This run uses the ASAP7 PDK with modified .lib files. The gates' delay, capacitance and power values were changed, so the results differ from those of the original ASAP7. The other PDK files (.lef, .gds, wire RC) are unchanged.

[config.mk]
export PLATFORM = asap7
export DESIGN_NAME = mult_operand_issuer
export DESIGN_NICKNAME = d
export VERILOG_FILES = /design/src/rtl/mult_pkg.sv /design/src/rtl/operand_fifo.sv /design/src/rtl/mult_operand_issuer.sv
export SDC_FILE = /design/constraint.sdc
export NUM_CORES = 1
export LEC_CHECK = 0
export ABC_AREA = 1
export BC_NLDM_LIB_FILES = /design/modified/asap7sc7p5t_AO_RVT_FF_nldm_211120.lib /design/modified/asap7sc7p5t_INVBUF_RVT_FF_nldm_220122.lib /design/modified/asap7sc7p5t_OA_RVT_FF_nldm_211120.lib /design/modified/asap7sc7p5t_SIMPLE_RVT_FF_nldm_211120.lib /design/modified/asap7sc7p5t_SEQ_RVT_FF_nldm_220123.lib
export BUFFER_PORTS_ARGS = -buffer_cell BUFx2_ASAP7_75t_R
export CORE_ASPECT_RATIO = 0.8
export CORE_MARGIN = 2.5
export CORE_UTILIZATION = 60
export CORNER = BC
export DETAILED_ROUTE_END_ITERATION = 16
export PLACE_DENSITY = 0.84
export SLEW_MARGIN = 20
export SYNTH_ARGS = -nofsm -noshare
export SYNTH_HDL_FRONTEND = slang
export SYNTH_SLANG_ARGS = --single-unit
[constraint.sdc]
# times in ps, capacitances in fF
create_clock -name clk -period 440 [get_ports clk]
set_clock_uncertainty 10 [all_clocks]
set_input_delay 44 -clock clk [delete_from_list [all_inputs] [get_ports clk]]
set_output_delay 44 -clock clk [all_outputs]
set_load 1 [all_outputs]
[src/rtl/mult_pkg.sv]
// Shared widths, operand payload and FSM encoding for the multiplier operand issuer.
package mult_pkg;

    localparam int unsigned OPERAND_W = 16;
    localparam int unsigned PRODUCT_W = 32;
    localparam int unsigned PAIR_W    = 2 * OPERAND_W;

    typedef struct packed {
        logic [OPERAND_W-1:0] multiplicand;
        logic [OPERAND_W-1:0] multiplier;
    } operand_pair_t;

    typedef logic [1:0] state_t;

    localparam state_t ST_IDLE   = 2'd0;
    localparam state_t ST_ISSUE  = 2'd1;
    localparam state_t ST_WAIT   = 2'd2;
    localparam state_t ST_RESULT = 2'd3;

endpackage

[src/rtl/operand_fifo.sv]
// Operand-pair FIFO with registered full/empty flags; head is read combinationally.
module operand_fifo
    import mult_pkg::*;
#(
    parameter int unsigned DEPTH = 4
) (
    input  logic          clk,
    input  logic          rst,
    input  logic          push,
    input  operand_pair_t push_data,
    input  logic          pop,
    output operand_pair_t head_c,
    output logic          full,
    output logic          empty
);

    localparam int unsigned PTR_W = $clog2(DEPTH);
    localparam int unsigned CNT_W = $clog2(DEPTH) + 1;

    operand_pair_t    mem [DEPTH];
    logic [PTR_W-1:0] wr_ptr;
    logic [PTR_W-1:0] rd_ptr;
    logic [CNT_W-1:0] count;
    logic [CNT_W-1:0] count_nxt;
    logic             do_push;
    logic             do_pop;

    // Writes are refused when full and reads when empty, whatever the caller asks.
    assign do_push = push && !full;
    assign do_pop  = pop && !empty;
    assign head_c  = mem[rd_ptr];

    always_comb begin
        count_nxt = count;
        case ({do_push, do_pop})
            2'b10:   count_nxt = count + CNT_W'(1);
            2'b01:   count_nxt = count - CNT_W'(1);
            default: count_nxt = count;
        endcase
    end

    always_ff @(posedge clk) begin
        if (rst) begin
            wr_ptr <= '0;
            rd_ptr <= '0;
            count  <= '0;
            full   <= 1'b0;
            empty  <= 1'b1;
        end else begin
            if (do_push) wr_ptr <= wr_ptr + PTR_W'(1);
            if (do_pop)  rd_ptr <= rd_ptr + PTR_W'(1);
            count <= count_nxt;
            full  <= (count_nxt == CNT_W'(DEPTH));
            empty <= (count_nxt == '0);
        end
    end

    // Storage needs no reset: occupancy alone decides what is valid.
    always_ff @(posedge clk) begin
        if (do_push) mem[wr_ptr] <= push_data;
    end

endmodule

[src/rtl/mult_operand_issuer.sv]
// Issues buffered operand pairs to a multi-cycle multiplier one at a time, returning results in order.
// Define ISSUER_TIMEOUT_EN to add a WAIT-state watchdog that forces an error result.
module mult_operand_issuer
    import mult_pkg::*;
#(
    parameter int unsigned DEPTH          = 4,
    parameter int unsigned TIMEOUT_CYCLES = 64
) (
    input  logic                 clk,
    input  logic                 rst,
    input  logic                 in_valid,
    output logic                 in_ready,
    input  logic [OPERAND_W-1:0] in_multiplicand,
    input  logic [OPERAND_W-1:0] in_multiplier,
    output logic                 mul_start,
    output logic [OPERAND_W-1:0] mul_multiplicand,
    output logic [OPERAND_W-1:0] mul_multiplier,
    input  logic                 mul_done,
    input  logic [PRODUCT_W-1:0] mul_product,
    output logic                 out_valid,
    input  logic                 out_ready,
    output logic [PRODUCT_W-1:0] out_product,
    output logic                 out_err
);

    state_t               state;
    state_t               state_nxt;
    logic                 fifo_full;
    logic                 fifo_empty;
    logic                 push;
    logic                 pop;
    operand_pair_t        in_pair;
    operand_pair_t        head;
    logic                 start_nxt;
    logic                 valid_nxt;
    logic                 err_nxt;
    logic [OPERAND_W-1:0] mcand_nxt;
    logic [OPERAND_W-1:0] mplier_nxt;
    logic [PRODUCT_W-1:0] product_nxt;
    logic                 timeout_c;

    assign in_ready = !fifo_full;
    assign push     = in_valid && !fifo_full;
    assign in_pair  = {in_multiplicand, in_multiplier};

    operand_fifo #(
        .DEPTH(DEPTH)
    ) u_fifo (
        .clk       (clk),
        .rst       (rst),
        .push      (push),
        .push_data (in_pair),
        .pop       (pop),
        .head_c    (head),
        .full      (fifo_full),
        .empty     (fifo_empty)
    );

`ifdef ISSUER_TIMEOUT_EN
    localparam int unsigned WD_W = $clog2(TIMEOUT_CYCLES + 1);

    logic [WD_W-1:0] wdog;

    // Counts consecutive WAIT cycles; a completion in the final cycle still wins.
    always_ff @(posedge clk) begin
        if (rst) begin
            wdog <= '0;
        end else if (state == ST_WAIT && !mul_done) begin
            wdog <= wdog + WD_W'(1);
        end else begin
            wdog <= '0;
        end
    end

    assign timeout_c = (state == ST_WAIT) && (wdog == WD_W'(TIMEOUT_CYCLES - 1));
`else
    logic unused_timeout;

    assign unused_timeout = |TIMEOUT_CYCLES;
    assign timeout_c      = 1'b0;
`endif

    always_comb begin
        state_nxt   = state;
        start_nxt   = 1'b0;
        mcand_nxt   = mul_multiplicand;
        mplier_nxt  = mul_multiplier;
        valid_nxt   = out_valid;
        product_nxt = out_product;
        err_nxt     = out_err;
        pop         = 1'b0;
        case (state)
            ST_IDLE: begin
                if (!fifo_empty) begin
                    pop        = 1'b1;
                    state_nxt  = ST_ISSUE;
                    start_nxt  = 1'b1;
                    mcand_nxt  = head.multiplicand;
                    mplier_nxt = head.multiplier;
                end
            end
            ST_ISSUE: begin
                state_nxt = ST_WAIT;
            end
            ST_WAIT: begin
                if (mul_done) begin
                    state_nxt   = ST_RESULT;
                    valid_nxt   = 1'b1;
                    product_nxt = mul_product;
                end else if (timeout_c) begin
                    state_nxt   = ST_RESULT;
                    valid_nxt   = 1'b1;
                    product_nxt = '0;
                    err_nxt     = 1'b1;
                end
            end
            ST_RESULT: begin
                if (out_ready) begin
                    valid_nxt = 1'b0;
                    err_nxt   = 1'b0;
                    // Chain straight into the next issue to avoid an idle bubble.
                    if (!fifo_empty) begin
                        pop        = 1'b1;
                        state_nxt  = ST_ISSUE;
                        start_nxt  = 1'b1;
                        mcand_nxt  = head.multiplicand;
                        mplier_nxt = head.multiplier;
                    end else begin
                        state_nxt = ST_IDLE;
                    end
                end
            end
            default: begin
                state_nxt = ST_IDLE;
            end
        endcase
    end

    always_ff @(posedge clk) begin
        if (rst) begin
            state            <= ST_IDLE;
            mul_start        <= 1'b0;
            mul_multiplicand <= '0;
            mul_multiplier   <= '0;
            out_valid        <= 1'b0;
            out_product      <= '0;
            out_err          <= 1'b0;
        end else begin
            state            <= state_nxt;
            mul_start        <= start_nxt;
            mul_multiplicand <= mcand_nxt;
            mul_multiplier   <= mplier_nxt;
            out_valid        <= valid_nxt;
            out_product      <= product_nxt;
            out_err          <= err_nxt;
        end
    end

endmodule

[asap7_excerpts/config.mk]
# From asap7/config.mk (excerpt)
# The design's config.mk overrides what is set with ?=.
export DONT_USE_CELLS          = *x1p*_ASAP7* *xp*_ASAP7*
export DONT_USE_CELLS          += SDF* ICG*
export IO_PLACER_H             ?= M4
export IO_PLACER_V             ?= M5
export PLACE_DENSITY ?= 0.60
export MIN_ROUTING_LAYER       ?= M2
export MIN_CLK_ROUTING_LAYER   ?= M4
export MAX_ROUTING_LAYER       ?= M7
[asap7_excerpts/tech.lef]
# From asap7/lef/asap7_tech_1x_201209.lef (excerpt)
LAYER M1
  TYPE ROUTING ;
  DIRECTION VERTICAL ;
  PITCH 0.036 ;
  WIDTH 0.018 ;
END M1
LAYER M2
  TYPE ROUTING ;
  DIRECTION HORIZONTAL ;
  WIDTH 0.018 ;
  PITCH 0.045 0.036 ;
END M2
LAYER M3
  TYPE ROUTING ;
  DIRECTION VERTICAL ;
  PITCH 0.036 ;
  WIDTH 0.018 ;
END M3
LAYER M4
  TYPE ROUTING ;
  DIRECTION HORIZONTAL ;
  PITCH 0.048 ;
  WIDTH 0.024 ;
END M4
LAYER M5
  TYPE ROUTING ;
  DIRECTION VERTICAL ;
  PITCH 0.048 ;
  WIDTH 0.024 ;
END M5
LAYER M6
  TYPE ROUTING ;
  DIRECTION HORIZONTAL ;
  PITCH 0.064 ;
  WIDTH 0.032 ;
END M6
LAYER M7
  TYPE ROUTING ;
  DIRECTION VERTICAL ;
  PITCH 0.064 ;
  WIDTH 0.032 ;
  TYPE ROUTING ;
  DIRECTION VERTICAL ;
END M7
# From asap7/lef/asap7sc7p5t_28_R_1x_220121a.lef (excerpt)
SITE asap7sc7p5t
  CLASS CORE ;
  SIZE 0.054 BY 0.270 ;
END asap7sc7p5t
[asap7_excerpts/setRC.tcl]
# From asap7/setRC.tcl (excerpt)
# kohm/um and fF/um, for estimates until the routed wires are extracted.
set_layer_rc -layer M2 -resistance 4.62311E-02 -capacitance 1.84542E-01
set_layer_rc -layer M3 -resistance 3.63251E-02 -capacitance 1.53955E-01
set_layer_rc -layer M4 -resistance 2.03083E-02 -capacitance 1.89434E-01
set_layer_rc -layer M5 -resistance 1.93005E-02 -capacitance 1.71593E-01
set_layer_rc -layer M6 -resistance 1.18619E-02 -capacitance 1.76146E-01
set_layer_rc -layer M7 -resistance 1.25311E-02 -capacitance 1.47030E-01
set_wire_rc -signal -resistance 3.23151E-02 -capacitance 1.73323E-01
set_wire_rc -clock -resistance 5.13971E-02 -capacitance 1.44549E-01
[asap7_excerpts/modified/cells.lib]
/* modified .lib (not the original values) */
/* An excerpt, not the whole library; the values are the modified ones that the flow read. Cells:
   for some kinds of gate, the type with the most total area after synthesis of the first run. It
   also covers part of the worst setup path after synthesis of the first run. Delay tables are given
   for some arcs of that path, cut to the rows and columns near its slews and loads. Further tables
   are examples, with their first few index points only. All files have the units and conditions of
   the first. Everything else is left out. */
/* /design/modified/asap7sc7p5t_AO_RVT_FF_nldm_211120.lib (modified) */
library (asap7sc7p5t_AO_RVT_FF_nldm_211120) {
  delay_model : table_lookup;
  capacitive_load_unit (1,ff);
  leakage_power_unit : "1pW";
  time_unit : "1ps";
  voltage_unit : "1V";
  nom_voltage : 0.77;
  lu_table_template (delay_template_7x7_x1) {
    variable_1 : input_net_transition;
    variable_2 : total_output_net_capacitance;
  }
  power_lut_template (power_template_7x7_x1) {
    variable_1 : input_transition_time;
    variable_2 : total_output_net_capacitance;
  }
  cell (AO21x1_ASAP7_75t_R) {
    area : 0.08748;
    leakage_power () {
      value : 168.951;
    }
    pin (Y) {
      direction : output;
      function : "(A1 * A2) + (B)";
      timing () {
        related_pin : "A1";
        timing_sense : positive_unate;
        timing_type : combinational;
        cell_rise (delay_template_7x7_x1) {
          index_1 ("5, 10");
          index_2 ("0.72, 1.44");
          values ( \
            "11.5672, 13.7011", \
            "12.3908, 14.5282" \
          );
        }
      }
      internal_power () {
        related_pin : "B";
        when : "(!A1 * !A2)";
        rise_power (power_template_7x7_x1) {
          index_1 ("5, 10");
          index_2 ("0.72, 1.44, 2.88");
          values ( \
            "0.134528, 0.140857, 0.146345", \
            "0.128069, 0.133276, 0.138957" \
          );
        }
      }
    }
    pin (A1) {
      direction : input;
      capacitance : 0.483606;
    }
    pin (A2) {
      direction : input;
      capacitance : 0.494655;
    }
    pin (B) {
      direction : input;
      capacitance : 0.494881;
    }
  }
}
/* /design/modified/asap7sc7p5t_INVBUF_RVT_FF_nldm_220122.lib (modified) */
library (asap7sc7p5t_INVBUF_RVT_FF_nldm_211120) {
  lu_table_template (delay_template_7x7_x1) {
    variable_1 : input_net_transition;
    variable_2 : total_output_net_capacitance;
  }
  cell (BUFx12f_ASAP7_75t_R) {
    area : 0.26244;
    pin (Y) {
      direction : output;
      function : "A";
      timing () {
        related_pin : "A";
        timing_sense : positive_unate;
        timing_type : combinational;
        cell_rise (delay_template_7x7_x1) {
          index_1 ("5, 10");
          index_2 ("11.52, 23.04, 46.08");
          values ( \
            "13.3563, 16.5069, 22.2391", \
            "14.8425, 17.9904, 23.7282" \
          );
        }
      }
    }
    pin (A) {
      direction : input;
      capacitance : 2.54971;
    }
  }
  cell (BUFx2_ASAP7_75t_R) {
    area : 0.0729;
    leakage_power () {
      value : 153.082;
    }
    pin (Y) {
      direction : output;
      function : "A";
    }
    pin (A) {
      direction : input;
      capacitance : 0.565501;
    }
  }
  cell (BUFx6f_ASAP7_75t_R) {
    area : 0.1458;
    pin (Y) {
      direction : output;
      function : "A";
      timing () {
        related_pin : "A";
        timing_sense : positive_unate;
        timing_type : combinational;
        cell_rise (delay_template_7x7_x1) {
          index_1 ("5, 10");
          index_2 ("2.88, 5.76");
          values ( \
            "10.956, 12.6207", \
            "12.5001, 14.1564" \
          );
        }
      }
    }
    pin (A) {
      direction : input;
      capacitance : 1.3065;
    }
  }
  cell (INVx1_ASAP7_75t_R) {
    area : 0.04374;
    leakage_power () {
      value : 42.0749;
    }
    pin (Y) {
      direction : output;
      function : "!A";
    }
    pin (A) {
      direction : input;
      capacitance : 0.676879;
    }
  }
  cell (INVx3_ASAP7_75t_R) {
    area : 0.0729;
    pin (Y) {
      direction : output;
      function : "!A";
      timing () {
        related_pin : "A";
        timing_sense : negative_unate;
        timing_type : combinational;
        cell_rise (delay_template_7x7_x1) {
          index_1 ("20, 40");
          index_2 ("1.44, 2.88, 5.76");
          values ( \
            "6.57271, 8.61836, 11.8527", \
            "8.71066, 11.5215, 15.8738" \
          );
        }
      }
    }
    pin (A) {
      direction : input;
      capacitance : 1.93986;
    }
  }
}
/* /design/modified/asap7sc7p5t_OA_RVT_FF_nldm_211120.lib (modified) */
library (asap7sc7p5t_OA_RVT_FF_nldm_211120) {
  lu_table_template (delay_template_7x7_x1) {
    variable_1 : input_net_transition;
    variable_2 : total_output_net_capacitance;
  }
  cell (OA211x2_ASAP7_75t_R) {
    area : 0.11664;
    pin (Y) {
      direction : output;
      function : "(A1 * B * C) + (A2 * B * C)";
      timing () {
        related_pin : "A2";
        timing_sense : positive_unate;
        timing_type : combinational;
        cell_rise (delay_template_7x7_x1) {
          index_1 ("10, 20, 40");
          index_2 ("1.44, 2.88");
          values ( \
            "14.6824, 16.7708", \
            "16.7501, 18.8243", \
            "19.7917, 21.9182" \
          );
        }
      }
    }
    pin (A1) {
      direction : input;
      capacitance : 0.443756;
    }
    pin (A2) {
      direction : input;
      capacitance : 0.467744;
    }
    pin (B) {
      direction : input;
      capacitance : 0.358354;
    }
    pin (C) {
      direction : input;
      capacitance : 0.366754;
    }
  }
  cell (OA21x2_ASAP7_75t_R) {
    area : 0.10206;
    leakage_power () {
      value : 253.361;
    }
    pin (Y) {
      direction : output;
      function : "(A1 * B) + (A2 * B)";
    }
    pin (A1) {
      direction : input;
      capacitance : 0.507053;
    }
    pin (A2) {
      direction : input;
      capacitance : 0.531762;
    }
    pin (B) {
      direction : input;
      capacitance : 0.521783;
    }
  }
}
/* /design/modified/asap7sc7p5t_SIMPLE_RVT_FF_nldm_211120.lib (modified) */
library (asap7sc7p5t_SIMPLE_RVT_FF_nldm_250407) {
  lu_table_template (delay_template_7x7) {
    variable_1 : input_net_transition;
    variable_2 : total_output_net_capacitance;
  }
  power_lut_template (power_template_7x7) {
    variable_1 : input_transition_time;
    variable_2 : total_output_net_capacitance;
  }
  cell (AND2x2_ASAP7_75t_R) {
    area : 0.08748;
    cell_leakage_power : 229.388;
    leakage_power () {
      value : 229.388;
    }
    pin (Y) {
      direction : output;
      function : "(A * B)";
      timing () {
        related_pin : "A";
        timing_sense : positive_unate;
        timing_type : combinational;
        cell_rise (delay_template_7x7) {
          index_1 ("5, 10");
          index_2 ("1.44, 2.88");
          values ( \
            "13.1938, 15.453", \
            "14.0745, 16.3315" \
          );
        }
      }
    }
    pin (A) {
      direction : input;
      capacitance : 0.576838;
    }
    pin (B) {
      direction : input;
      capacitance : 0.588551;
    }
  }
  cell (NAND2x1_ASAP7_75t_R) {
    area : 0.08748;
    cell_leakage_power : 90.5483;
    leakage_power () {
      value : 90.5483;
    }
    pin (Y) {
      direction : output;
      function : "(!A) + (!B)";
      internal_power () {
        related_pin : "B";
        rise_power (power_template_7x7) {
          index_1 ("5, 10");
          index_2 ("0.72, 1.44");
          values ( \
            "0.32633, 0.356784", \
            "0.297632, 0.324054" \
          );
        }
      }
    }
    pin (A) {
      direction : input;
      capacitance : 0.960292;
    }
    pin (B) {
      direction : input;
      capacitance : 0.961689;
    }
  }
  cell (NAND2x2_ASAP7_75t_R) {
    area : 0.1458;
    pin (Y) {
      direction : output;
      function : "(!A) + (!B)";
      timing () {
        related_pin : "B";
        timing_sense : negative_unate;
        timing_type : combinational;
        cell_rise (delay_template_7x7) {
          index_1 ("5, 10, 20");
          index_2 ("2.88, 5.76");
          values ( \
            "5.23434, 7.70852", \
            "6.22598, 8.71193", \
            "8.03818, 10.7992" \
          );
        }
      }
    }
    pin (A) {
      direction : input;
      capacitance : 1.86819;
    }
    pin (B) {
      direction : input;
      capacitance : 1.97737;
    }
  }
  cell (NOR2x1_ASAP7_75t_R) {
    area : 0.08748;
    cell_leakage_power : 75.2316;
    leakage_power () {
      value : 75.2316;
    }
    pin (Y) {
      direction : output;
      function : "(!A * !B)";
    }
    pin (A) {
      direction : input;
      capacitance : 0.958707;
    }
    pin (B) {
      direction : input;
      capacitance : 0.971687;
    }
  }
  cell (NOR2x2_ASAP7_75t_R) {
    area : 0.1458;
    pin (Y) {
      direction : output;
      function : "(!A * !B)";
      timing () {
        related_pin : "B";
        timing_sense : negative_unate;
        timing_type : combinational;
        cell_fall (delay_template_7x7) {
          index_1 ("10, 20, 40");
          index_2 ("1.44, 2.88");
          values ( \
            "5.18908, 6.61445", \
            "6.43319, 8.31816", \
            "8.09777, 10.5481" \
          );
        }
      }
    }
    pin (A) {
      direction : input;
      capacitance : 1.85531;
    }
    pin (B) {
      direction : input;
      capacitance : 1.95939;
    }
  }
  cell (OR2x2_ASAP7_75t_R) {
    area : 0.08748;
    cell_leakage_power : 218.938;
    leakage_power () {
      value : 218.938;
    }
    pin (Y) {
      direction : output;
      function : "(A) + (B)";
      timing () {
        related_pin : "A";
        timing_sense : positive_unate;
        timing_type : combinational;
        cell_rise (delay_template_7x7) {
          index_1 ("5, 10, 20");
          index_2 ("1.44, 2.88");
          values ( \
            "9.57008, 11.1481", \
            "10.6157, 12.1897", \
            "12.5866, 14.1605" \
          );
        }
      }
    }
    pin (A) {
      direction : input;
      capacitance : 0.585601;
    }
    pin (B) {
      direction : input;
      capacitance : 0.583483;
    }
  }
  cell (TIELOx1_ASAP7_75t_R) {
    area : 0.04374;
    cell_leakage_power : 3.45912;
    leakage_power () {
      value : 3.45912;
    }
    pin (L) {
      direction : output;
      function : "0";
    }
  }
}
/* /design/modified/asap7sc7p5t_SEQ_RVT_FF_nldm_220123.lib (modified) */
library (asap7sc7p5t_SEQ_RVT_FF_nldm_220123) {
  lu_table_template (delay_template_7x7) {
    variable_1 : input_net_transition;
    variable_2 : total_output_net_capacitance;
  }
  power_lut_template (passive_power_template_7x1) {
    variable_1 : input_transition_time;
  }
  cell (DFFHQNx1_ASAP7_75t_R) {
    area : 0.2916;
    leakage_power () {
      value : 311.945;
    }
    pin (QN) {
      direction : output;
      function : "IQN";
      timing () {
        related_pin : "CLK";
        timing_sense : non_unate;
        timing_type : rising_edge;
        cell_fall (delay_template_7x7) {
          index_1 ("5, 10, 20");
          index_2 ("1.44, 2.88, 5.76");
          values ( \
            "38.2942, 44.4751, 53.9553", \
            "39.9293, 46.1117, 55.5908", \
            "42.8354, 49.0112, 58.4935" \
          );
        }
      }
    }
    pin (CLK) {
      direction : input;
      capacitance : 0.50635;
      internal_power () {
        when : "(!D * !QN)";
        fall_power (passive_power_template_7x1) {
          index_1 ("5, 10, 20");
          values ( \
            "0.656944, 0.651641, 0.646922" \
          );
        }
      }
    }
    pin (D) {
      direction : input;
      capacitance : 0.602709;
    }
    ff (IQN,IQNN) {
      clocked_on : "CLK";
      next_state : "!D";
    }
  }
}
# results with the modified .lib
Use of the excerpt's cells after synthesis of the first run
- instances and area (cell ; number ; area of all instances (sq um)):
    DFFHQNx1 ; 207 ; 60.361
    NAND2x1 ; 177 ; 15.484
    AO21x1 ; 163 ; 14.259
    OA21x2 ; 131 ; 13.370
    OA211x2 ; 33 ; 3.849
    BUFx2 ; 52 ; 3.791
    BUFx6f ; 25 ; 3.645
    INVx1 ; 82 ; 3.587
    AND2x2 ; 34 ; 2.974
    NOR2x1 ; 11 ; 0.962
    BUFx12f ; 3 ; 0.787
    NAND2x2 ; 3 ; 0.437
    OR2x2 ; 2 ; 0.175
    NOR2x2 ; 1 ; 0.146
    INVx3 ; 1 ; 0.073
    TIELOx1 ; 1 ; 0.044
    other types (7) ; 72 ; 8.077
    total ; 998 ; 132.022

Cell delays on the worst setup path before layout of the first run
No wires, ideal clock.
- kind: register to register
- launch clock arrival: 0.0 ps
- arcs (cell ; arc ; transitions ; input slew (ps) ; load (fF) ; arc delay (ps) ; output arrival (ps)):
    DFFHQNx1 ; CLK to QN ; rise to fall ; 0.0 ; 4.46 ; 48.0 ; 48.0
    INVx3 ; A to Y ; fall to rise ; 34.4 ; 4.15 ; 12.5 ; 60.5
    NOR2x2 ; B to Y ; rise to fall ; 15.1 ; 2.54 ; 7.1 ; 67.6
    NAND2x2 ; B to Y ; fall to rise ; 12.7 ; 3.12 ; 6.9 ; 74.5
    BUFx12f ; A to Y ; rise to rise ; 8.5 ; 11.83 ; 14.5 ; 89.0
    BUFx2 ; A to Y ; rise to rise ; 10.4 ; 4.67 ; 19.0 ; 108.0
    OA211x2 ; A2 to Y ; rise to rise ; 16.5 ; 1.31 ; 15.8 ; 123.8
    BUFx6f ; A to Y ; rise to rise ; 7.2 ; 0.60 ; 10.3 ; 134.1
- arrival: 134.1 ps
- required time: 414.2 ps
- slack: 280.1 ps

# results with the modified .lib
==> results.md, run 1 <==
- The width of the die is 21.6 µm.
- Setup repair after global routing left no endpoint under its margin.
- The critical path ends at u_fifo.empty.
- The cell taking the most area after synthesis is DFFHQNx1_ASAP7_75t_R.
- The critical path starts at state[1].
- Dividing the detail-routed wire length by the instance count gives 2.02 µm.
- The share of the clock period used by the worst path is 53.8%.
- The cell area after layout is 152 µm².
- The starting DRC count in detailed routing is 231.
- The total area of multi-input combinational cells is 57.8 µm².
- The most instantiated library cell after synthesis is DFFHQNx1_ASAP7_75t_R.
- For the pin with the worst max-slew slack, the measured transition is 181 ps.
- The critical path class is register to register.
- The top-level I/O count is 137.
- The later-pin clock latency in the skew report is 67 ps.
- In the final timing run, aggregate negative setup slack is 0 ps.
- The number of H-tree levels is 1.
- The proportion of layout cells with a drive suffix above 1 is 43.5%.
- The portion of synthesized cell area occupied by the leading cell type is 45.7%.
- The summed instance area of the synthesized netlist is 132 µm².
- The number of max-slew violations in the final report is 0.
- In the final design database the tool counted 1282 nets.
- The depth of the worst register-to-register path is 8.
- The required time at the worst-slack endpoint is 484 ps.
- The number of different library cells used by synthesis comes to 23.
- The number of warnings issued by yosys is 1.
- The via count of the routed design is 9103.
- The mean instance size in the synthesized netlist is 0.132 µm².
- The highest attainable clock frequency is 4.22 GHz.
- Across the run, the number of max-cap violations was 0.
- The share of the Yosys chip area taken by registers is 45.7%.
- In this run the power density over the cells is 20000 nW/µm².
- The DRC violations left is 0.
- The endpoint of the worst register-to-register path is u_fifo.empty.
- The dominant register cell in the synthesized netlist is DFFHQNx1_ASAP7_75t_R.
- In the synthesized netlist the async set-or-reset flop fraction comes to 0%.
- For the worst setup path, the data arrival time is 281 ps.
- The type of element launching the critical path is a register.
- The overall fraction of global-route tracks in use is 8.00%.
- The tightest hold path in the finished design has a slack of 2.52 ps.
- The cell area after placement is 136 µm².
- The source of the worst hold timing path is in_multiplier[13].
- The post-route total power is 3.04 mW.
- The clock sink total is 207.
- The number of non-filler instances in the completed layout is 1318.
- The count of cells along the worst hold path is 4.
- The number of optimization iterations in the first detailed-route pass is 4.
- The flow ran to the end, and the final reports show no timing, DRC or antenna violations.
- The post-placement cell count is 1136.
- The relative max-transition margin is 43.4%.
- In the synthesized netlist, the cells that appear most often are 207 x DFFHQNx1_ASAP7_75t_R, 177 x NAND2x1_ASAP7_75t_R, 163 x AO21x1_ASAP7_75t_R, 131 x OA21x2_ASAP7_75t_R, 82 x INVx1_ASAP7_75t_R.
- In this run the critical register-to-register path is launched from state[1].
- Compared with the post-synthesis result, the final layout area differs by 14.8%.
- The register-to-register setup slack is 203 ps.
- The routability congestion estimate is 0.519.
- The total count of hold-check failures in the final report is 0.
- The overall die area is 394 µm².
- The sum of overflow across all layers after global routing is 0.
- The worst-case vdd ir drop is 9.56 mV.
- The initialized floorplan defines 48 standard-cell rows.
- CTS placed an instance of BUFx4_ASAP7_75t_R at the clock tree root.
- The min-delay analysis places its worst path in the category input port to register.
- The half-perimeter wire length after placement is 1660 µm.
- Entering global routing, the biggest net connects 66 pins.
- Ranked by total cell area, the synthesized netlist is headed by DFFHQNx1_ASAP7_75t_R 46%, NAND2x1_ASAP7_75t_R 12%, AO21x1_ASAP7_75t_R 11%.
- The starting density of the core is 61.6%.
- The final worst setup slack is 203 ps.
- Once the clock tree was built, the setup fixing pass inserted 0 buffers.
- The die is 18.3 µm tall.
- The number of buffers on the longest clock path is 3.
- Synthesis produced a netlist whose cell count is 998.
- The wire length of the first global-routing pass is 4210 µm.
- The number of nets in the synthesized netlist is 1067.
- The shortest period the worst path allows is 237 ps.
- The number of global-route vias before repair is 8234.
- The total CTS buffers is 23.
- The maximum fanout along the worst path is 32.
- Setup violations remaining at the end of the flow were counted as 0.
- Summing all flip-flop and latch instances after layout gives 60.4 µm².
- The synthesis-stage register bit count is 207.
- The count of buffers added on input and output ports is 135.
- In this run the static leakage power is 174 nW.
- The routed design has 2670 µm of wire.
- The number of fill cells is 1040.
- TritonCTS built the clock tree.
- The number of antenna diodes is 0.
- After clock tree synthesis, the clock-pin slew on the worst setup and hold paths is 12 ps.
- The placeable core region is 214 µm².
- Using the TritonRoute via totals, the vias-per-cell ratio works out to 6.91.
- Timing analysis after detailed placement gives a worst setup slack of 201 ps.
- The fraction of the core area covered by cells at the end of the flow is 70.8%.
- Once detail routing completed, the nets flagged for antenna violations numbered 0.
- The endpoint class of the critical path is a register.
-- final cells by class --
cell class / count / area share [%]
Tie cell: 1 / 0.0289
Tap cell: 96 / 1.85
Inverter: 85 / 2.49
Sequential cell: 207 / 39.8
Timing Repair Buffer: 290 / 14.6
Clock buffer: 34 / 3.10
Multi-Input combinational cell: 605 / 38.1
-- layout by cell type, fill, tap and decap left out, drive strengths merged --
cell and count:
BUF 324, DFFHQN 207, NAND2 180, AO21 163, OA21 131, INV 85, AOI21 36, AND2 34
OA211 33, NOR2 12, NAND3 8, OAI21 4, OR2 2, AND3 2, TIELO 1
-- repair_timing --
item	4_1_cts	5_1_grt
hold buffers	135	13
hold endpoints to repair	169	44
resized for setup	0	0
endpoints found under the setup margin	0	0
-- sequential cells by signal, summed over array words and instances (netlist names), named ones only --
register          flops
u_fifo.mem          128
out_product          32
mul_multiplicand     16
mul_multiplier       16
u_fifo.count          3
state                 2
u_fifo.rd_ptr         2
u_fifo.wr_ptr         2
mul_start             1
out_valid             1
u_fifo.empty          1
u_fifo.full           1
-- worst max-delay path: stages (launching register included) --
cell	delay, ps
DFFHQNx1_ASAP7_75t_R	56
INVx1_ASAP7_75t_R	17
OAI21x1_ASAP7_75t_R	11
NOR2x1_ASAP7_75t_R	69
NAND3x1_ASAP7_75t_R	29
NAND2x1_ASAP7_75t_R	8
NOR2x1_ASAP7_75t_R	6
NOR2x1_ASAP7_75t_R	6
OAI21x1_ASAP7_75t_R	6
-- layer usage --
| metal | vias to the layer above | wire [µm] | GRT usage, % |
|---|---|---|---|
| M3 | 518 | 1210 | 15.0 |
| M1 | 3654 | - | - |
| M5 | 0 | 115 | 2.09 |
| M6 | 0 | 0 | 0 |
| M2 | 4826 | 1060 | 19.4 |
| M4 | 105 | 281 | 2.51 |
| M7 | - | 0 | 0 |
-- cell families (layout without fill, tap and decap cells) --
kind of cell	after synthesis	in the layout	synth area share [%]
compound gates	367	367	27.4
flops	207	207	45.7
buf+inv	185	409	10.5
other cells	1	1	0.0331
simple gates	238	238	16.4
-- power by group --
part | total, mW | switching (mW) | leakage [nW] | internal [mW]
clock network | 0.450 | 0.229 | 6.75 | 0.222
logic | 1.29 | 0.508 | 103 | 0.785
registers | 1.29 | 0.178 | 64.3 | 1.11
-- how the worst min path moves through the flow --
stage          slack, ps           endpoint
2_1_floorplan         28   u_fifo.mem[3][2]
3_3_place_gp          29   u_fifo.mem[3][2]
3_5_place_dp          29   u_fifo.mem[3][2]
4_1_cts            0.009  u_fifo.mem[3][29]
5_1_grt             0.02   u_fifo.mem[0][4]
6_report               3  u_fifo.mem[2][13]
Note: power is estimated with default switching activity, not from simulation.
==> run 2, diff against run 1 <==
--- a/config.mk
+++ b/config.mk
@@ -10,10 +10,10 @@
 export BUFFER_PORTS_ARGS = -buffer_cell BUFx2_ASAP7_75t_R
 export CORE_ASPECT_RATIO = 0.8
 export CORE_MARGIN = 2.5
-export CORE_UTILIZATION = 60
+export CORE_UTILIZATION = 58
 export CORNER = BC
 export DETAILED_ROUTE_END_ITERATION = 16
-export PLACE_DENSITY = 0.84
+export PLACE_DENSITY = 0.82
 export SLEW_MARGIN = 20
 export SYNTH_ARGS = -nofsm -noshare
 export SYNTH_HDL_FRONTEND = slang
==> constraint.sdc (replaced) <==
# times in ps, capacitances in fF
create_clock -name clk -period 250 [get_ports clk]
set_clock_uncertainty 10 [all_clocks]
set_input_delay 25 -clock clk [delete_from_list [all_inputs] [get_ports clk]]
set_output_delay 25 -clock clk [all_outputs]
set_load 1 [all_outputs]
# results with the modified .lib
==> run 2 against run 1 <==
Critical path type unchanged. Highest routed layer unchanged. Critical path depth grew 1. Flip-flop and latch count unchanged. Total power grew 86%. Sequential power is 77% higher.
==> results.md, run 2 (synthesized netlist as in run 1, its figures left out) <==
- Summed over all nets, the half-perimeter wirelength after detailed placement is 1710 µm.
- The relative max-transition margin is 59.4%.
- The post-layout net count is 1445.
- The number of nets still failing antenna checks after routing is 0.
- VDD sags by at most 9.61 mV.
- The wire length on M2 is 1190 µm.
- Wire segments on M3 add up to 1440 µm in the final route.
- After detailed routing, the average wire length per cell comes to 2.07 µm.
- Leaving out fill and tap cells, the most frequent cell in the layout is BUFx2_ASAP7_75t_R.
- The endpoint class of the critical path is a register.
- The worst hold path belongs to the class input port to register.
- The overall fraction of global-route tracks in use is 8.41%.
- After detailed routing, the number of remaining DRC violations is 0.
- The final critical path takes up 88.4% of the cycle.
- The number of max-slew violations in the final report was 0.
- Across the run, the number of max-cap violations was 0.
- The clock-pin slew reported for the worst setup and hold paths after clock tree synthesis is 11 ps.
- The maximum fanout along the worst path is 34.
- The placeable core region is 222 µm².
- Counting the fill cells in the layout gives 999.
- The final-layout setup total negative slack is 0 ps.
- In this run the cell area measured after placement is 136 µm².
- The total count of hold-check failures in the final report came to 0.
- During I/O placement, the number of pins put on the boundary was 137.
- The overall die area is 404 µm².
- The launch point of the worst path is u_fifo.full.
- The wire length after detailed routing is 3090 µm.
- Setup repair after global routing left no endpoint under its margin.
- The tree is rooted in a BUFx4_ASAP7_75t_R.
- The library cells used most frequently in the layout, excluding fill and tap cells, are 440 x BUFx2_ASAP7_75t_R, 207 x DFFHQNx1_ASAP7_75t_R, 177 x NAND2x1_ASAP7_75t_R.
- The number of buffers on the longest clock path is 3.
- The number of antenna diodes is 0.
- For this design the static power due to leakage is 189 nW.
- The number of global-route vias before repair is 8698.
- The slew at the pin closest to its max-slew limit is 130 ps.
- The run finished with clean final reports.
- The width of the die is 21.9 µm.
- The total CTS buffers is 23.
- Once the clock tree was built, the setup fixing pass inserted 0 buffers.
- The startpoint identified for the worst register-to-register timing path is u_fifo.full.
- The post-route total power is 5.65 mW.
- The endpoint of the worst register-to-register path is u_fifo.mem[1][9].
- The number of non-filler instances in the completed layout is 1490.
- The shortest period the worst path allows is 221 ps.
- The clock sink total is 207.
- The largest registers in the layout are u_fifo.mem x128, out_product x32.
- The number of optimization iterations in the first detailed-route pass is 6.
- The later-pin clock latency in the skew report is 68 ps.
- The routability congestion estimate is 0.535.
- In the final layout, the share of cells above drive strength 1 is 50.4%.
- Hold timing on the final database bottoms out at a slack of 4.24 ps.
- The register with the most flip-flops in the layout has 128 of them.
- In this run, the number of DRC markers left after iteration 0 of detailed routing was 189.
- From synthesis to final layout, the design area changed by 24.4%.
- STA puts the critical path data required time at 300 ps.
- The cell row count is 49.
- The setup check on the worst reg-to-reg path leaves a slack of 29 ps.
- The sum of overflow across all layers after global routing is 0.
- The number of H-tree levels is 1.
- Once placement completed, the tool counted placed cells totaling 1147.
- At the worst endpoint, the arrival time is 271 ps.
- Setup violations remaining at the end of the flow were counted as 0.
- The pin count of the biggest net entering global routing is 66.
- The worst register-to-register path has a depth of 9.
- The highest layer used for signal routing is M5.
- Power spread over the standard cell area amounts to 34400 nW/µm².
- The die boundary height is 18.5 µm.
- The starting density of the core is 59.4%.
- The critical path class is register to register.
- The worst hold path begins at rst.
- The M4 wirelength from detailed routing is 375 µm.
- The worst setup path is launched from a register.
- The first global-routing pass estimated 4550 µm of wire.
- The count of cells along the worst hold path is 4.
- After routing the design area is 164 µm².
- The via count of the routed design is 10073.
- The CTS tree is built.
- The via-per-instance ratio is 6.76.
- Counting flops per register, the top entry is u_fifo.mem.
- Buffers placed on the I/O ports in this run total 135.
- The capture point of the worst path is u_fifo.mem[1][9].
- The highest attainable clock frequency is 4.53 GHz.
run 2: cell types whose count changed in the layout (fill, tap and decap cells not counted), sizes merged:
cell and change:
INV +1, BUF +169
run 2: critical path: stages, from the launching register on:
cell                  delay [ps]
DFFHQNx1_ASAP7_75t_R          47
NAND2x2_ASAP7_75t_R            6
BUFx2_ASAP7_75t_R             19
INVx2_ASAP7_75t_R             11
NAND2x1_ASAP7_75t_R            8
OR2x2_ASAP7_75t_R             26
BUFx6f_ASAP7_75t_R            34
NAND2x1_ASAP7_75t_R            7
OA21x2_ASAP7_75t_R            11
BUFx2_ASAP7_75t_R             11
run 2: worst min path at each step:
stage	endpoint	slack (ps)
2_1_floorplan	u_fifo.mem[3][23]	16
3_3_place_gp	u_fifo.mem[3][2]	28
3_5_place_dp	u_fifo.mem[2][12]	29
4_1_cts	u_fifo.mem[3][22]	-41
5_1_grt	u_fifo.mem[1][29]	2
6_report	u_fifo.empty	4
run 2: repair_timing:
item,CTS,global route
resized for setup,0,0
hold buffers,239,63
hold endpoints to repair,201,71
run 2: metal layers:
| layer | vias to the layer above | global-route usage (%) |
|---|---|---|
| M7 | - | 0 |
| M6 | 0 | 0 |
| M5 | 0 | 1.62 |
| M4 | 93 | 2.51 |
| M3 | 681 | 16.1 |
| M2 | 5312 | 20.6 |
| M1 | 3987 | - |
run 2: final cells by class:
type / instances / area [µm²] / area share (%)
Inverter: 85 / 3.78 / 2.30
Multi-Input combinational cell: 605 / 57.8 / 35.2
Tap cell: 98 / 2.86 / 1.74
Timing Repair Buffer: 453 / 33.5 / 20.4
Clock buffer: 40 / 5.89 / 3.59
Tie cell: 1 / 0.0437 / 0.0266
Clock inverter: 1 / 0.0729 / 0.0444
Sequential cell: 207 / 60.4 / 36.7
run 2: power breakdown:
| part | switching, mW | internal (mW) |
|---|---|---|
| clock network | 0.430 | 0.494 |
| logic | 0.953 | 1.49 |
| registers | 0.320 | 1.96 |
| total | 1.70 | 3.94 |
run 2: through the flow:
stage | setup WS, ps | utilization [%]
2_1_floorplan | 90.1 | -
4_1_cts | 42.1 | 71.9
6_report | 29.1 | 73.9
5_1_grt | 27.4 | 73.9
3_3_place_gp | 62.8 | 61.3
3_5_place_dp | 59.5 | 61.3
==> run 3, diff against run 2 <==
--- a/config.mk
+++ b/config.mk
@@ -5,7 +5,6 @@
 export SDC_FILE = /design/constraint.sdc
 export NUM_CORES = 1
 export LEC_CHECK = 0
-export ABC_AREA = 1
 export BC_NLDM_LIB_FILES = /design/modified/asap7sc7p5t_AO_RVT_FF_nldm_211120.lib /design/modified/asap7sc7p5t_INVBUF_RVT_FF_nldm_220122.lib /design/modified/asap7sc7p5t_OA_RVT_FF_nldm_211120.lib /design/modified/asap7sc7p5t_SIMPLE_RVT_FF_nldm_211120.lib /design/modified/asap7sc7p5t_SEQ_RVT_FF_nldm_220123.lib
 export BUFFER_PORTS_ARGS = -buffer_cell BUFx2_ASAP7_75t_R
 export CORE_ASPECT_RATIO = 0.8
@@ -13,7 +12,7 @@
 export CORE_UTILIZATION = 58
 export CORNER = BC
 export DETAILED_ROUTE_END_ITERATION = 16
-export PLACE_DENSITY = 0.82
+export PLACE_DENSITY = 0.81
 export SLEW_MARGIN = 20
 export SYNTH_ARGS = -nofsm -noshare
 export SYNTH_HDL_FRONTEND = slang
# results with the modified .lib
==> run 3 against run 2 <==
Via count is 0.40% higher. Worst setup slack gained 13 ps. Hold slack better by 1.8 ps. Final cell count increased by 3.6%. Critical path type unchanged.
==> results.md, run 3 <==
- For this design the static power due to leakage is 192 nW.
- The die covers 408 µm².
- After Yosys synthesis, XOR and XNOR cells account for 0.240% of the synthesized area.
- After clock tree synthesis, the clock-pin slew on the worst setup and hold paths is 12 ps.
- The main combinational cell family by area after synthesis is compound AO/OA/AOI/OAI gates.
- The run finished with clean final reports.
- For the pin with the worst max-slew slack, the measured transition is 139 ps.
- CTS built an H-tree with a depth of 1.
- The post-synthesis share of cell area spent on full adders, half adders and majority gates is 0%.
- Dividing the detail-routed wire length by the instance count gives 1.94 µm.
- The register share of total power is 43.4%.
- Clock tree synthesis inserted a total of 23 buffers.
- The synthesis-stage register bit count is 207.
- The via-per-instance ratio is 6.55.
- The first global-routing pass estimated 4550 µm of wire.
- The detailed router placed 10113 vias in this run.
- The sequential share of the synthesized area is 45.2%.
- The signal on the critical path passes through AND4x1, BUFx6f, NOR2x1, AO21x1, BUFx2.
- Entering global routing, the biggest net connects 65 pins.
- The cell row count is 49.
- The setup slack after placement is 54.6 ps.
- The setup check on the worst reg-to-reg path leaves a slack of 42 ps.
- The endpoint class of the critical path is a register.
- The net load switching power is 1.46 mW.
- The root buffer cell chosen for the clock tree is BUFx4_ASAP7_75t_R.
- The share of synthesized area in the top cell type comes to 45.2%.
- The endpoint of the worst hold path is u_fifo.count[2].
- The internal power of the cells is 3.55 mW.
- The fraction of the mapped netlist area in simple logic gates is 19.6%.
- By instance count, the leading cell after synthesis is DFFHQNx1_ASAP7_75t_R.
- The DRC violations left is 0.
- Counting along the longest clock path gives a buffer depth of 3.
- Data on the critical path is required at its endpoint by 301 ps.
- The clock network fraction of total power is 17.3%.
- After routing, the total negative slack on setup checks comes to 0 ps.
- The later pin in the worst-skew pair is clocked with a latency of 66 ps.
- Setup repair after global routing left no endpoint under its margin.
- The top-level I/O count is 137.
- The total of max-cap violations is 0.
- Across every metal layer, demand over resource in global routing totals 8.28%.
- The total setup violations reported at the end of the flow is 0.
- The number of max-slew violations in the final report was 0.
- The layout overhead on the synthesized area is 23.5%.
- Leaving out fill and tap cells, the most frequent cells in the layout are 445 x BUFx2_ASAP7_75t_R, 206 x DFFHQNx1_ASAP7_75t_R, 197 x AO21x1_ASAP7_75t_R.
- The worst-case IR drop observed on VDD is 7.23 mV.
- Synthesis instantiated 26 different standard cells from the library.
- The share of the clock period used by the worst path is 83.3%.
- The area used by sequential logic in the layout is 60.4 µm².
- The summed instance area of the synthesized netlist is 134 µm².
- The cell taking the most area after synthesis is DFFHQNx1_ASAP7_75t_R.
- The endpoint identified for the worst register-to-register timing path is u_fifo.mem[0][16].
- By count the netlist is led by 207 x DFFHQNx1_ASAP7_75t_R, 197 x AO21x1_ASAP7_75t_R, 162 x NOR2x1_ASAP7_75t_R, 141 x INVx1_ASAP7_75t_R, 121 x BUFx2_ASAP7_75t_R.
- The depth of the worst register-to-register path is 5.
- For this configuration, the core starts out at a cell density of 59.8%.
- The worst path arrival time is 259 ps.
- The startpoint identified for the worst hold timing path is out_ready.
- The number of global-route vias before repair is 9159.
- Counting every net in the synthesized netlist gives 1163.
- The total area of multi-input combinational cells is 56.4 µm².
- In this design, the largest share of critical-path delay is due to flip-flops.
- Net switching is 29.1% of the power.
- The sum of overflow across all layers after global routing is 0.
- The routability congestion estimate is 0.540.
- The first routing iteration left 243 violations.
- The shortest period the worst path allows is 208 ps.
- The largest individual stage delay along the critical path comes from the cell DFFHQNx1_ASAP7_75t_R.
- The count of nets left with antenna violations once routing finished came out at 0.
- The source of the worst register-to-register timing path is u_fifo.full.
- The relative max-transition margin is 56.5%.
- In this run the number of cells on the critical path is 5.
- Summed over all nets, wire length on M4 after detailed routing comes to 360 µm.
- The worst setup path is of the register to register kind.
- The routed design uses 1360 µm of M3 wire.
- Along the worst path, the maximum fanout reaches 64.
- The count of buffers inserted at the top-level ports is 135.
- For this block, the routed nets add up to 2990 µm of wire.
- The mean instance size in the synthesized netlist is 0.122 µm².
- In this run the power density over the cells is 30400 nW/µm².
- The fraction of registers with async set or reset after synthesis is 0%.
- The pre-antenna-repair detailed-routing pass consisted of 4 iterations.
- Summing the areas of all compound-gate instances in the mapped netlist gives 22.4% of the synthesized area.
- CTS saw 207 sinks.
- After filler insertion, the fill cell instance count of the layout stands at 1023.
- The total count of hold-check failures in the final report came to 0.
- The most frequent standard cell in the layout excluding fill and tap cells is BUFx2_ASAP7_75t_R.
- The count of buffer and inverter cells on the critical path is 2.
- The placeable core region is 224 µm².
- The fraction of the core area covered by cells at the end of the flow is 73.8%.
- The most flop-heavy register is u_fifo.mem.
- The width of the die is 22.0 µm.
- The proportion of layout cells with a drive suffix above 1 is 41.9%.
- The relative contribution of combinational cells to total power is 39.3%.
- The half-perimeter wire length after placement is 1760 µm.
- The flip-flop count of the largest register, all copies and words added is 128.
- Yosys attributes the largest share of cell area to DFFHQNx1_ASAP7_75t_R 45%, AO21x1_ASAP7_75t_R 13%, NOR2x1_ASAP7_75t_R 11%.
- The dominant register cell in the synthesized netlist is DFFHQNx1_ASAP7_75t_R.
- In the final routing, the length of wire on M2 measures 1100 µm.
- The die boundary height is 18.6 µm.
- In this design, the stage delay of the slowest critical-path cell is 56 ps.
- Synthesis produced a netlist whose cell count is 1094.
- The path class of the tightest hold or removal check is input port to register.
- For this run, the top clock speed supported by timing is 4.80 GHz.
- The number of warnings issued by yosys is 1.
- For this run, the post-layout net count is 1502.
- The final worst setup slack is 41.8 ps.
- The number of antenna diodes is 0.
- In the final layout, the registers with the most flip-flops are u_fifo.mem x128, out_product x32.
- The worst hold path passes through 6 cells.
- STA classifies the critical path startpoint as a register.
- The CTS tree is built.
==> run 3: changes by cell type after synthesis, moves of 27 or more <==
cell,previous run,this run
AOI21x1_ASAP7_75t_R,36,1
OR3x1_ASAP7_75t_R,0,40
AO21x1_ASAP7_75t_R,163,197
NAND2x1_ASAP7_75t_R,177,67
NOR2x1_ASAP7_75t_R,11,162
OA21x2_ASAP7_75t_R,131,4
BUFx2_ASAP7_75t_R,52,121
OA211x2_ASAP7_75t_R,33,97
INVx1_ASAP7_75t_R,82,141
AND2x2_ASAP7_75t_R,34,7
==> run 3: how the worst max path moves through the flow <==
stage                      startpoint              endpoint  slack, ps
after floorplan              state[0]           u_fifo.full         69
after detailed placement     state[0]  mul_multiplicand[13]         55
final                     u_fifo.full     u_fifo.mem[0][16]         42
after global placement       state[1]   mul_multiplicand[6]         58
after CTS                    state[0]   mul_multiplicand[6]         58
after global routing      u_fifo.full     u_fifo.mem[0][16]         46
==> run 3: cells by family after synthesis <==
| group | Yosys count |
|---|---|
| AO/OA/AOI/OAI | 305 |
| XOR/XNOR | 2 |
| buffers and inverters | 283 |
| flip-flops | 207 |
| other | 1 |
| AND/OR/NAND/NOR | 296 |
==> run 3: metal layers <==
metal,GRT usage [%],share of wire [%],up-vias
M1,-,-,4168
M2,19.2,37,5242
M3,16.0,45,586
M4,2.60,12,117
M5,2.41,5.7,0
M6,0,0,0
M7,0,0,-
==> run 3: power by group through the flow <==
stage	clock, mW	combinational [mW]	sequential [mW]
final	0.866	1.97	2.18
after global routing	0.906	2.07	2.20
after CTS	0.870	1.93	2.18
after detailed placement	0	1.77	2.21
after global placement	0	1.75	2.20
after floorplan	0	1.61	2.18
==> run 3: area by class of cell <==
cell class                 instances  area share, %
timing repair buffer             454           20.4
clock buffer                      37           3.25
tap                               98           1.73
inverter                         143           3.81
multi-input combinational        603           34.2
sequential                       207           36.6
tie                                1         0.0265
==> run 3: worst reg2reg max path, stage delays in order, from the launching register on <==
cell                  delay (ps)
DFFHQNx1_ASAP7_75t_R          56
AND4x1_ASAP7_75t_R            26
BUFx6f_ASAP7_75t_R            24
NOR2x1_ASAP7_75t_R            55
AO21x1_ASAP7_75t_R            17
BUFx2_ASAP7_75t_R             14
==> run 3: what timing repair did <==
action                                 in CTS  in global routing
hold buffers                              250                 53
setup buffers                               0                  0
gates resized for setup                     0                  0
endpoints found under the hold margin     172                 49
==> run 3: stage by stage <==
| step | total power [mW] | cell area, µm² | hold WS [ps] | instances |
|---|---|---|---|---|
| 3_3_place_gp | 3.95 | 138 | 24.7 | 1203 |
| 3_5_place_dp | 3.98 | 138 | 24.6 | 1203 |
| 2_1_floorplan | 3.80 | 134 | 9.18 | 1094 |
| 6_report | 5.01 | 165 | 6.02 | 1543 |
| 5_1_grt | 5.18 | 165 | 3.48 | 1543 |
| 4_1_cts | 4.97 | 161 | -38.1 | 1490 |
